`src/rtl/prog_instr_mem.sv`:
```
// prog_instr_mem: DATA_W x DEPTH instruction store with a single-cycle fetch
// port and a valid/ready program loader. Fetch is stalled while a load
// session is in progress.
module prog_instr_mem #(
    parameter int unsigned DATA_W = 13,
    parameter int unsigned DEPTH  = 16,
    parameter int unsigned ADDR_W = 4
) (
    input  logic              CLK,
    input  logic              RST_N,
    // fetch port
    input  logic              F_REQ,
    input  logic [ADDR_W-1:0] F_ADDR,
    output logic              F_GNT,
    output logic [DATA_W-1:0] Q,
    output logic              Q_VALID,
    output logic              Q_ERR,
    // loader port
    input  logic              LD_START,
    input  logic [ADDR_W-1:0] LD_BASE,
    input  logic [ADDR_W:0]   LD_COUNT,
    input  logic              LD_VALID,
    input  logic [DATA_W-1:0] LD_DATA,
    output logic              LD_READY,
    output logic              LD_DONE,
    output logic              BUSY
);

    localparam int unsigned CNT_W = ADDR_W + 1;

    // DEPTH <= 2^ADDR_W, so it always fits in the count width
    localparam logic [CNT_W-1:0]  DEPTH_CNT = CNT_W'(DEPTH);
    localparam logic [ADDR_W-1:0] LAST_ADDR = ADDR_W'(DEPTH - 1);

    localparam logic [0:0] S_IDLE = 1'b0;
    localparam logic [0:0] S_LOAD = 1'b1;

    logic [0:0]        state;
    logic [0:0]        state_nxt;
    logic [ADDR_W-1:0] ptr;
    logic [ADDR_W-1:0] ptr_nxt;
    logic [CNT_W-1:0]  rem;
    logic [CNT_W-1:0]  rem_nxt;
    logic              done_nxt;
    logic              wr_en;

    logic [CNT_W-1:0]  start_cnt;
    logic [ADDR_W-1:0] start_ptr;
    logic              fetch_hit;

    logic [DATA_W-1:0] mem [DEPTH];

    // Session parameters: clamp the count to the array size, fold an
    // out-of-range base back to address 0.
    assign start_cnt = (LD_COUNT > DEPTH_CNT) ? DEPTH_CNT : LD_COUNT;
    assign start_ptr = ({1'b0, LD_BASE} >= DEPTH_CNT) ? '0 : LD_BASE;

    // Fetch address lies inside the populated part of the address space
    assign fetch_hit = ({1'b0, F_ADDR} < DEPTH_CNT);

    // State-derived handshake and status
    assign LD_READY = (state == S_LOAD);
    assign BUSY     = (state == S_LOAD);
    assign F_GNT    = F_REQ && (state == S_IDLE);

    // State, pointer, remaining count and done pulse registers
    always_ff @(posedge CLK or negedge RST_N) begin
        if (!RST_N) begin
            state   <= S_IDLE;
            ptr     <= '0;
            rem     <= '0;
            LD_DONE <= 1'b0;
        end else begin
            state   <= state_nxt;
            ptr     <= ptr_nxt;
            rem     <= rem_nxt;
            LD_DONE <= done_nxt;
        end
    end

    // Next-state logic: session start in IDLE, one word per valid beat in LOAD
    always_comb begin
        state_nxt = state;
        ptr_nxt   = ptr;
        rem_nxt   = rem;
        done_nxt  = 1'b0;
        wr_en     = 1'b0;
        case (state)
            S_IDLE: begin
                if (LD_START) begin
                    ptr_nxt = start_ptr;
                    rem_nxt = start_cnt;
                    if (start_cnt == '0) begin
                        done_nxt = 1'b1;
                    end else begin
                        state_nxt = S_LOAD;
                    end
                end
            end
            S_LOAD: begin
                if (LD_VALID) begin
                    wr_en   = 1'b1;
                    ptr_nxt = (ptr == LAST_ADDR) ? '0 : ptr + ADDR_W'(1);
                    rem_nxt = rem - CNT_W'(1);
                    if (rem == CNT_W'(1)) begin
                        done_nxt  = 1'b1;
                        state_nxt = S_IDLE;
                    end
                end
            end
            default: begin
                state_nxt = S_IDLE;
            end
        endcase
    end

    // Storage array write; contents are intentionally not reset
    always_ff @(posedge CLK) begin
        if (wr_en) begin
            mem[ptr] <= LD_DATA;
        end
    end

    // Registered fetch data; an out-of-range grant keeps Q and flags the error
    always_ff @(posedge CLK or negedge RST_N) begin
        if (!RST_N) begin
            Q       <= '0;
            Q_VALID <= 1'b0;
            Q_ERR   <= 1'b0;
        end else begin
            Q_VALID <= F_GNT;
            Q_ERR   <= F_GNT && !fetch_hit;
            if (F_GNT && fetch_hit) begin
                Q <= mem[F_ADDR];
            end
        end
    end

endmodule

```
`config.mk`:
```
export PLATFORM = ihp-sg13g2
export DESIGN_NAME = prog_instr_mem
export DESIGN_NICKNAME = d
export VERILOG_FILES = /design/src/rtl/prog_instr_mem.sv
export SDC_FILE = /design/constraint.sdc
export NUM_CORES = 1
export LEC_CHECK = 0
export ABC_CLOCK_PERIOD_IN_PS = 1700
export BUFFER_PORTS_ARGS = -buffer_cell sg13g2_buf_4
export CAP_MARGIN = 20
export CORE_ASPECT_RATIO = 0.8
export CORE_MARGIN = 24
export CORE_UTILIZATION = 50
export DETAILED_ROUTE_END_ITERATION = 16
export PLACE_DENSITY = 0.68
export SKIP_LAST_GASP = 1
export SYNTH_ARGS = -nofsm -noshare
export SYNTH_HDL_FRONTEND = slang
export SYNTH_SLANG_ARGS = --single-unit
export TNS_END_PERCENT = 100
```
`constraint.sdc`:
```
create_clock -name CLK -period 1.7 [get_ports CLK]
set_input_delay 0.17 -clock CLK [delete_from_list [all_inputs] [get_ports CLK]]
set_output_delay 0.17 -clock CLK [all_outputs]
set_load 0.05 [all_outputs]
```
After elaboration in Yosys (flattened, before gate mapping)
Memory sizes are Yosys's and may differ from the RTL's. A register that Yosys moved wholly into a read port is not among the register bits.
Index checks and enable logic that the tools add are counted.

operators by class
  add/sub/neg operators = 2
  $lt $le $gt $ge = 1
  equality and inequality tests = 4
  multiplexer cells = 22
  bitwise logic cells = 1
  reductions and logical operators = 4

operators by type and width
  kind                   count
  $mux W5                3
  $mux W1                12
  $mux W4                3
  $pmux W5 S2            1
  $pmux W4 S2            1
  $eq A5 B1 Y1 const B   1
  $gt A5 B5 Y1 const B   1
  $logic_not A5 Y1       1
  $sub A5 B1 Y5 const B  1
  $add A4 B1 Y4 const B  1
  $eq A4 B4 Y1 const B   1
  $ne A2 B2 Y1 const B   2
  $pmux W1 S2            2
  $reduce_and A2 Y1      1
  $logic_and A1 B1 Y1    1
  $logic_not A1 Y1       1
  $not A1 Y1             1

word-level totals
  bits in registers = 12
  RAM bits = 208
  input port bits = 31
  output and inout port bits = 19
  word-level logic and storage cells = 40
  memories = 1

memory list
  memory  words  bits a word  read ports  clocked after Yosys merged registers in  write ports  line  text
  mem     16     13           1           1                                        1            51    logic [DATA_W-1:0] mem [DEPTH];

Logic depth before layout (Yosys ltp)
Gate-level depths: netlist of run 1.

  depth after elaboration = 6
  mapped depth = 8
  depth with buffers taken out = 5

Worst setup path before layout of run 1
No wires, ideal clock.

  path kind = register -> register
  from = register state, in the netlist BUSY
  to = memory mem[1][10]
  library setup time = 122 ps
  data arrival time = 1226 ps
  data required time = 1578 ps
  path slack = 352 ps
  stages on the path, launching flop included = 8
  buffers on the path = 3
  period minus slack after synthesis = 1348 ps
  cell sequence = dfrbpq_1 buf_16 and2_2 nand3b_1 buf_4 nor3_2 buf_8 mux2_1

on the way
  longest elaborated chain between the ends = 3

RTL lines
  item                           line  text
  from (decl)                    38    logic [0:0] state;
  from (signal assigned)         74    state <= state_nxt;
  $mux W1                        88    case (state)
  $mux W1                        119   if (wr_en) begin
  $mux W1 (implied by the code)  120   mem[ptr] <= LD_DATA;
  to (decl)                      51

No other way between the ends.

Worst setup path after layout of run 1
  from = register state, in the netlist BUSY
  to = memory mem[3][11]

Same word-level chain as after synthesis.

==> results of run 1 <==
-- worst min-delay path: stages --
cell     delay [ns]
buf_4          0.06
nand2_1        0.03
nand3_1        0.06
-- per-stage QoR --
stage,total power [W],cell area [um^2],utilization,setup WS [ns],hold slack [ns]
floorplan,0.0146,21600,-,0.352,0.267
global placement,0.0155,22300,0.572,0.267,0.293
detailed placement,0.0156,22300,0.572,0.214,0.296
CTS,0.0204,24000,0.616,0.212,0.0482
global route,0.0211,24000,0.616,0.0990,0.0553
finish,0.0204,24000,0.616,0.223,0.0698
-- final timing paths --
path	endpoint	cells after the start
max	mem[3][11]	5
max in group asynchronous	Q[9]	3
min reg2reg	Q[7]	2
min	ptr[1]	3
min in group asynchronous	ptr[1]	1
max reg2reg	mem[3][11]	5
-- sequential cells by signal, indices dropped and copies added, names as in the netlist --
register / cells
Q: 13
rem: 5
ptr: 4
Q_VALID: 1
LD_DONE: 1
mem: 208
BUSY: 1
-- area by class of cell --
cell class | count | area share
clock buffers | 42 | 0.0713
repair buffers | 149 | 0.0697
multi-input cells | 559 | 0.317
clock inverters | 1 | 0.000227
flip-flops and latches | 233 | 0.476
tie cells | 209 | 0.0633
inverters | 12 | 0.00272
-- kinds of logic (layout without fill, tap and decap cells) --
logic type	count (synthesis)	count (layout)	share of synthesized area
multiplexers	233	233	0.224
flip-flops	233	233	0.568
AND/OR/NAND/NOR	201	201	0.0908
AO/OA/AOI/OAI	120	120	0.0590
buffers and inverters	98	204	0.0529
XOR/XNOR	5	5	0.00361
other	2	209	0.000723
-- placed cells by master (no fill, tap or decap), types with 2 or more instances in the layout --
| cell | count |
|---|---|
| dfrbpq_1 | 233 |
| mux2_1 | 219 |
| tiehi | 208 |
| nand2b_1 | 73 |
| buf_1 | 71 |
| o21ai_1 | 55 |
| buf_4 | 53 |
| nand2_1 | 33 |
| buf_16 | 33 |
| a21oi_1 | 29 |
| nand3_1 | 27 |
| a22oi_1 | 26 |
| buf_8 | 20 |
| nor2_1 | 18 |
| mux4_1 | 14 |
| buf_2 | 14 |
| inv_1 | 13 |
| nand4_1 | 13 |
| nor2_2 | 13 |
| nor2b_1 | 10 |
| a221oi_1 | 8 |
| xnor2_1 | 4 |
| nor3_2 | 4 |
| nor3_1 | 2 |
| a21o_1 | 2 |
| and2_1 | 2 |
| nand2_2 | 2 |
-- report_power, final --
group / internal (W) / switching [W]
sequential: 0.0110 / 0.000923
combinational: 0.00220 / 0.00143
clock: 0.00320 / 0.00164
total: 0.0164 / 0.00399
-- layer usage --
metal / vias up / routed length (um)
Metal5: - / 0
Metal4: 0 / 439
Metal3: 63 / 17400
Metal2: 3103 / 17300
Metal1: 3757 / -
==> impl_summary.log, run 1 <==
INFO  metric run_status = complete, no violations
INFO  metric core_area = 0.0389 mm^2
INFO  metric maxCapViolations = 0
INFO  metric filler_free_cell_count_of_the_finished_design = 1,205
INFO  metric synthDominantAreaCellType = dfrbpq_1
INFO  metric worstHoldPathType = in -> reg
INFO  metric timing.critical_path.max_delay_family = simple AND/OR/NAND/NOR gates
INFO  metric setup.worst_path.class = reg -> reg
INFO  metric tritoncts.num_buffers = 39
INFO  metric dp.cells = 1,162
INFO  metric antenna_found_initial = 0
INFO  metric maxSlewViolCount = 0
INFO  metric detailed_route_wire_length = 35.2 mm
INFO  metric hp-start = LD_BASE[1]
INFO  metric hold_viol = 0
INFO  metric drive_above_1_share = 0.117
INFO  metric hpwl = 26.3 mm
INFO  metric slew_headroom = 0.836
INFO  metric cts_hold_repair.buffers = 0
INFO  metric vias_per_cell = 5.75
INFO  metric synth_top_cells_by_area = dfrbpq_1 (57%), mux2_1 (20%), nand2b_1 (3.3%)
INFO  metric worst-endpoint-required = 1.87 ns
INFO  metric path_clk_slew = 0.03 ns
INFO  metric leakagePower = 1110 nW
INFO  metric fp-row-count = 46
INFO  metric ctsResizeCount = 0
INFO  metric ys_types = 33
INFO  metric worst-path-buf-inv = 1
INFO  metric floorplan.initialDensity = 0.516
INFO  metric fill_cells = 1,863
INFO  metric grt_max_degree = 9
INFO  metric yosysSeqAreaShare = 0.568
INFO  metric crit_slowest_cell = nor3_2
INFO  metric buffer_ports.inserted = 48
INFO  metric r2r_setup_slack = 0.22 ns
INFO  metric ys_warns = 1
INFO  metric synth-main-ff-cell = dfrbpq_1
INFO  metric gr-usage-metal3 = 0.141
INFO  metric post_synth_inst_count = about 900
INFO  metric place.gp.congestion = 0.449
INFO  metric drtPass1Iterations = 4
INFO  metric clock-skew-final = roughly 0.0077 ns
INFO  metric irDropWorstVdd = between 5 and 6 mV
INFO  metric avgRoutedWirePerCell = 29.2 um
INFO  metric cts_root_buffer = buf_8
INFO  metric crit_path_start = BUSY
INFO  metric antenna_cells_inserted = 0
INFO  metric yosys_register_bits = roughly 230
INFO  metric nNetsFinal = 1,234
INFO  metric netlist_top_cells_count = dfrbpq_1 (233), mux2_1 (219), nand2b_1 (73), o21ai_1 (55), buf_1 (42)
INFO  metric rr_startpoint = BUSY
INFO  metric clockBufferDepth = 3
INFO  metric cellPowerDensity = 850 mW/mm^2
INFO  metric post-cts-setup-buffers = 0
INFO  metric global_route.usage.metal4 = 0.000558
INFO  metric die_width = 272 um
INFO  metric grt-ovfl-total = 0
INFO  metric fanout_violations = 0
INFO  metric critPathArrivalTime = 1.65 ns
INFO  metric slowest_delay = between 0.3 and 0.4 ns
INFO  metric count_of_final_setup_violators = 0
INFO  metric post-route-period-util = 0.869
INFO  metric floorplan.die.height = 227 um
INFO  metric drtIter0Drc = roughly 270
INFO  metric area_of_the_multi_input_gates = 0.00759 mm^2
INFO  metric floorplan.tapcells = 0
INFO  metric achievable-frequency = between 0.6 and 0.7 GHz
INFO  metric number_of_global_route_vias_before_repair = just under 8k
INFO  metric rsz0062_at_grt = false
INFO  metric post-route-drc-count = 0
INFO  metric htree_levels = 3
INFO  metric grt-busiest-layer = Metal2
INFO  metric setup_tns = 0 ns
INFO  metric track_usage = 0.0765
INFO  metric crit_path_start_kind = flip-flop
INFO  metric tightestPinTransition = ~0.41 ns
INFO  metric numClockSinks = 233
INFO  metric tritoncts_clock_tree = done
INFO  metric timing.final.crit_period = approximately 1.5 ns
INFO  metric design.die.area = 0.0618 mm^2
INFO  metric area.growth.synth_to_final = 19.4%
INFO  metric timing.critical_path.cells = and2_2, nand3_1, nor3_2, buf_8, mux2_1
INFO  metric fraction_of_post_synthesis_cell_area_in_the_top_cell_type_by_area = 0.568
INFO  metric gr_metal2_demand_resource = 0.167
INFO  metric route.antenna.remaining_nets = 0
INFO  metric critical_path.max_fanout = 8
INFO  metric seq_area = 0.0114 mm^2
INFO  metric worst_skew_pair.late_latency = just under 0.3 ns
INFO  metric grt_first_pass_wirelength = 54.7 mm
INFO  metric avgSynthCellArea = 22.5 um^2
INFO  metric synth.most_common_cell = dfrbpq_1
INFO  metric mappedNetlistArea = 0.0201 mm^2
INFO  metric end_kind = flip-flop
INFO  metric dr_total_vias = 6,923
INFO  metric design.portCount = 50
No activity file was read; power rests on OpenSTA's default activity.
==> run 2: changes to the inputs <==
Settings changed: CORE_MARGIN 24 to 20, TNS_END_PERCENT 100 to 1.
==> impl_summary.log, run 2 (synthesis gave the netlist of run 1 again) <==
INFO  metric timing.critical_path.max_delay_family = simple AND/OR/NAND/NOR gates
INFO  metric post-cts-setup-buffers = 0
INFO  metric clock-skew-final = 0.00918 ns
INFO  metric ctsResizeCount = 0
INFO  metric gr-usage-metal3 = 0.148
INFO  metric cellPowerDensity = 849 mW/mm^2
INFO  metric setup.worst_path.class = reg -> reg
INFO  metric pre_cts_ws = 0.132 ns
INFO  metric critPathArrivalTime = 1.67 ns
INFO  metric cts_root_buffer = buf_8
INFO  metric pwr-share-clk = 0.237
INFO  metric worstHoldPathType = in -> reg
INFO  metric detailed_route_wire_length = 34.6 mm
INFO  metric die_width = 264 um
INFO  metric fanout_violations = 0
INFO  metric slowest_delay = 0.31 ns
INFO  metric vias_per_cell = 5.78
INFO  metric dr_total_vias = 6,960
INFO  metric post-route-drc-count = 0
INFO  metric global_route.usage.metal4 = 0
INFO  metric fp-row-count = 46
INFO  metric switching_power_share_of_the_total = 0.195
INFO  metric maxSlewViolCount = 0
INFO  metric path_clk_slew = 0.03 ns
INFO  metric timing.final.crit_period = 1.50 ns
INFO  metric route.antenna.remaining_nets = 0
INFO  metric drive_above_1_share = 0.112
INFO  metric design.die.area = between 0.05 and 0.06 mm^2
INFO  metric track_usage = 0.0797
INFO  metric drtPass1Iterations = 4
INFO  metric floorplan.tapcells = 0
INFO  metric design.portCount = 50
INFO  metric antenna_found_initial = 0
INFO  metric number_of_global_route_vias_before_repair = 7,745
INFO  metric worst-endpoint-required = 1.87 ns
INFO  metric switching_power = roughly 0.0040 W
INFO  metric drtIter0Drc = 238
INFO  metric crit_slowest_cell = nor3_2
INFO  metric worst-path-buf-inv = 1
INFO  metric crit_path_start_kind = flip-flop
INFO  metric maxCapViolations = 0
INFO  metric layout.cells.most_common = dfrbpq_1
INFO  metric grt_first_pass_wirelength = 53.3 mm
INFO  metric tritoncts.num_buffers = 39
INFO  metric clockBufferDepth = 3
INFO  metric tightestPinTransition = 0.407 ns
INFO  metric grt-ovfl-total = 0
INFO  metric count_of_final_setup_violators = 0
INFO  metric minimum_setup_slack_in_the_final_design = 0.201 ns
INFO  metric irDropWorstVdd = between 10 and 15 mV
INFO  metric setup_tns = 0 ns
INFO  metric grt_max_degree = 9
INFO  metric nNetsFinal = approximately 1.2k
INFO  metric antenna_cells_inserted = 0
INFO  metric largest_register_ffs = around 210
INFO  metric buffer_ports.inserted = between 40 and 50
INFO  metric run_status = complete, no violations
INFO  metric leakagePower = between 1000 and 1500 nW
INFO  metric internal_power = between 0.015 and 0.02 W
INFO  metric worst_skew_pair.late_latency = 0.29 ns
INFO  metric tritoncts_clock_tree = done
INFO  metric floorplan.die.height = 219 um
INFO  metric hpwl = 26.0 mm
INFO  metric achievable-frequency = 0.667 GHz
INFO  metric htree_levels = 3
INFO  metric gr_metal2_demand_resource = 0.173
INFO  metric timing.critical_path.cells = and2_2, nand3b_1, nor3_2, buf_4, mux2_1
INFO  metric post-route-period-util = 0.882
INFO  metric end_kind = flip-flop
INFO  metric share_comb_of_total_power = 0.178
INFO  metric core_area = 0.0389 mm^2
INFO  metric most-common-layout-cells = dfrbpq_1 (233), mux2_1 (219), tiehi (208)
INFO  metric rsz0062_at_grt = false
INFO  metric seq_power_share = 0.585
INFO  metric critical_path.max_fanout = 8
INFO  metric avgRoutedWirePerCell = roughly 29 um
INFO  metric area.growth.synth_to_final = 19.3%
INFO  metric layout_top_registers = mem x208, Q x13, rem x5
INFO  metric cts_hold_repair.buffers = 0
INFO  metric floorplan.initialDensity = 0.516
INFO  metric hold_viol = 0
INFO  metric slew_headroom = 0.838
INFO  metric top_register = mem
INFO  metric place.gp.congestion = 0.476
INFO  metric grt-busiest-layer = Metal2
INFO  metric numClockSinks = roughly 230
-- run 2: cell count changes in the layout (fill, tap and decap cells not counted) --
| cell | change |
|---|---|
| buf_1 | +7 |
| buf_2 | -6 |
| buf_4 | -1 |
| nor2_1 | -1 |
| nor2_2 | +1 |
-- run 2: worst paths after layout --
path,slack [ns],end,depth (start not counted),start
hold reg to reg,0.31,mem[13][9],1,mem[13][9]
setup reg to reg,0.20,mem[1][11],5,BUSY
setup / recovery,0.20,mem[1][11],5,BUSY
min in group asynchronous,0.10,ptr[0],1,RST_N
hold / removal,0.07,rem[0],3,LD_COUNT[0]
max in group asynchronous,1.10,Q[7],3,RST_N
-- run 2: power groups by stage --
| stage | Clock [W] | Sequential [W] | Combinational (W) |
|---|---|---|---|
| 3_3_place_gp | 0 | 0.0119 | 0.00354 |
| 4_1_cts | 0.00487 | 0.0119 | 0.00363 |
| 5_1_grt | 0.00507 | 0.0121 | 0.00394 |
| 2_1_floorplan | 0 | 0.0118 | 0.00281 |
| 6_report | 0.00483 | 0.0119 | 0.00361 |
| 3_5_place_dp | 0 | 0.0120 | 0.00360 |
-- run 2: stage by stage --
stage | util | std cells | total power (W) | instance area [um^2] | hold WS, ns
final | 0.616 | 1205 | 0.0203 | 24000 | 0.0742
after global routing | 0.616 | 1205 | 0.0211 | 24000 | 0.0480
after CTS | 0.616 | 1205 | 0.0204 | 24000 | 0.0422
after detailed placement | 0.572 | 1162 | 0.0156 | 22200 | 0.304
after global placement | 0.572 | 1162 | 0.0155 | 22200 | 0.303
after floorplan | - | 1099 | 0.0146 | 21600 | 0.267
-- run 2: layout make-up --
type	instances	area, um^2
fill	1885	14900
sequential	233	11400
multi-input combinational	559	7590
clock buffer	42	1710
timing repair buffer	149	1650
tie	209	1520
inverter	12	65.3
clock inverter	1	5.44
-- run 2: worst register-to-register path, stage by stage, from the launching register on --
cell and delay (ns):
dfrbpq_1 0.25, and2_2 0.15, nand3b_1 0.26, nor3_2 0.31
buf_4 0.23, mux2_1 0.18
-- run 2: metal layers --
| layer | vias to the layer above | wire [um] |
|---|---|---|
| Metal1 | 3761 | - |
| Metal2 | 3156 | 17100 |
| Metal3 | 43 | 17200 |
| Metal4 | 0 | 263 |
| Metal5 | - | 0 |
==> run 3: changes to the inputs <==
Settings changed: CORE_MARGIN 20 to default, CORE_UTILIZATION 50 to 40, MAX_ROUTING_LAYER from default to Metal4, PLACE_DENSITY 0.68 to 0.57.
==> impl_summary.log, run 3 (synthesis gave the netlist of run 1 again) <==
INFO  metric setup.worst_path.class = reg -> out
INFO  metric tritoncts.num_buffers = 39
INFO  metric area.growth.synth_to_final = 19.4%
INFO  metric crit_path_start_kind = flip-flop
INFO  metric top_register = mem
INFO  metric drive_above_1_share = 0.109
INFO  metric run_status = complete, no violations
INFO  metric slew_headroom = 0.835
INFO  metric end_kind = output pin
INFO  metric htree_levels = 3
INFO  metric timing.final.crit_period = 1.62 ns
INFO  metric worst_skew_pair.late_latency = 0.29 ns
INFO  metric antenna_found_initial = 0
INFO  metric floorplan.initialDensity = 0.408
INFO  metric grt-ovfl-total = 0
INFO  metric timing.critical_path.max_delay_family = buffers and inverters
INFO  metric worstHoldPathType = in -> reg
INFO  metric number_of_global_route_vias_before_repair = 7,961
INFO  metric layout.cells.most_common = dfrbpq_1
INFO  metric floorplan.tapcells = 0
INFO  metric tritoncts_clock_tree = done
INFO  metric ctsResizeCount = 0
INFO  metric clockBufferDepth = 3
INFO  metric antenna_cells_inserted = 0
INFO  metric hpwl = 27.2 mm
INFO  metric buffer_ports.inserted = 48
INFO  metric core_area = a little under 0.05 mm^2
INFO  metric maxSlewViolCount = 0
INFO  metric floorplan.die.height = roughly 240 um
INFO  metric critical_path.max_fanout = 8
INFO  metric post-route-util = 0.488
INFO  metric worst-endpoint-required = around 1.5 ns
INFO  metric fp-row-count = 52
INFO  metric post-route-drc-count = 0
INFO  metric rsz0062_at_grt = true
INFO  metric die_width = around 290 um
INFO  metric tightestPinTransition = 0.415 ns
INFO  metric cellPowerDensity = approximately 850 mW/mm^2
INFO  metric timing.critical_path.cells = buf_1, inv_1, nand2_1, inv_1, buf_4
INFO  metric place.gp.congestion = 0.562
INFO  metric critical_path.most_common_cell = inv_1
INFO  metric cts_root_buffer = buf_8
INFO  metric design.die.area = between 0.06 and 0.07 mm^2
INFO  metric vias_per_cell = 5.66
INFO  metric maxCapViolations = 0
INFO  metric clock-skew-final = 0.00660 ns
INFO  metric post-route-period-util = 0.953
INFO  metric irDropWorstVdd = 20.5 mV
INFO  metric critPathArrivalTime = 1.45 ns
INFO  metric achievable-frequency = 0.617 GHz
INFO  metric fanout_violations = 0
INFO  metric drtIter0Drc = 266
INFO  metric layout_top_registers = mem x208, Q x13, rem x5
INFO  metric slowest_delay = 0.28 ns
INFO  metric crit_slowest_cell = inv_1
INFO  metric nNetsFinal = 1,245
INFO  metric grt_max_degree = 9
INFO  metric grt_first_pass_wirelength = approximately 55 mm
INFO  metric numClockSinks = roughly 230
INFO  metric detailed_route_wire_length = roughly 36 mm
INFO  metric hold-worst-slack = 0.0586 ns
INFO  metric largest_register_ffs = around 210
INFO  metric most-common-layout-cells = dfrbpq_1 (233), mux2_1 (219), tiehi (208)
INFO  metric route.antenna.remaining_nets = 0
INFO  metric avgRoutedWirePerCell = 29.4 um
INFO  metric path_clk_slew = about 0.030 ns
INFO  metric detailroute.wirelength.metal3 = between 15 and 20 mm
INFO  metric design.portCount = 50
INFO  metric drtPass1Iterations = 4
INFO  metric worst-path-buf-inv = 4
INFO  metric hold_viol = 0
INFO  metric fill_cells = 2,725
INFO  metric count_of_final_setup_violators = 0
INFO  metric routed_metal4_length = 149 um
INFO  metric dr_total_vias = 6,886
INFO  metric detail_route.wirelength.metal2 = 17.5 mm
INFO  metric track_usage = 0.0986
INFO  metric leakagePower = 1740 nW
==> run 3: changes by cell type in the layout (fill, tap and decap cells not counted) <==
cell,change
buf_1,+13
buf_2,+3
buf_8,-3
buf_4,-2
nor2_1,+1
nor2_2,-1
==> run 3: where the power goes <==
group | switching (W) | total (W) | internal (W)
Sequential | 0.000921 | 0.0119 | 0.0110
Clock | 0.00165 | 0.00486 | 0.00320
Combinational | 0.00142 | 0.00362 | 0.00220
==> run 3: stage by stage <==
| stage | TNS [ns] | std cells | setup WS [ns] | total power [W] | area [um^2] |
|---|---|---|---|---|---|
| detailed placement | 0 | 1173 | 0.124 | 0.0156 | 22300 |
| floorplan | 0 | 1099 | 0.352 | 0.0146 | 21600 |
| global route | -0.454 | 1216 | -0.118 | 0.0212 | 24000 |
| finish | 0 | 1216 | 0.0800 | 0.0204 | 24000 |
| CTS | 0 | 1216 | 0.0424 | 0.0205 | 24000 |
| global placement | 0 | 1173 | 0.110 | 0.0155 | 22300 |
==> run 3: layer usage <==
layer   track usage  up-vias  share of wire
Metal1            -     3783              -
Metal2        0.154     3091           0.49
Metal3        0.132       12           0.51
Metal4            0        0         0.0042
Metal5            -        -              0
==> run 3: path summary, 6_finish.rpt <==
| kind | cells past startpoint | slack [ns] | end | from |
|---|---|---|---|---|
| setup / recovery | 5 | 0.08 | F_GNT | BUSY |
| hold / removal | 3 | 0.06 | rem[0] | LD_COUNT[0] |
| setup reg to reg | 6 | 0.13 | Q[10] | BUSY |
| hold reg to reg | 2 | 0.31 | Q[7] | Q[7] |
| max in group asynchronous | 3 | 1.12 | Q[8] | RST_N |
| min in group asynchronous | 1 | 0.10 | rem[2] | RST_N |
==> run 3: worst register-to-register path: cells and delay by family (launching register included) <==
kind / cells / stage delay (ns)
and+or+nand+nor: 4 / 1.01
DFF: 1 / 0.21
buffers and inverters: 2 / 0.21
==> run 3: layout make-up <==
cell class | instances | area, um^2 | share of cell area
Timing Repair Buffer | 160 | 1670 | 0.0699
Inverter | 12 | 65.3 | 0.00272
Tie cell | 209 | 1520 | 0.0633
Clock inverter | 1 | 5.44 | 0.000227
Clock buffer | 42 | 1710 | 0.0713
Multi-Input combinational cell | 559 | 7590 | 0.317
Sequential cell | 233 | 11400 | 0.476
==> run 3: what timing repair did <==
action	CTS	global route
endpoints found under the setup margin	0	5
hold buffers	0	0
endpoints found under the hold margin	0	0
setup buffers	0	0
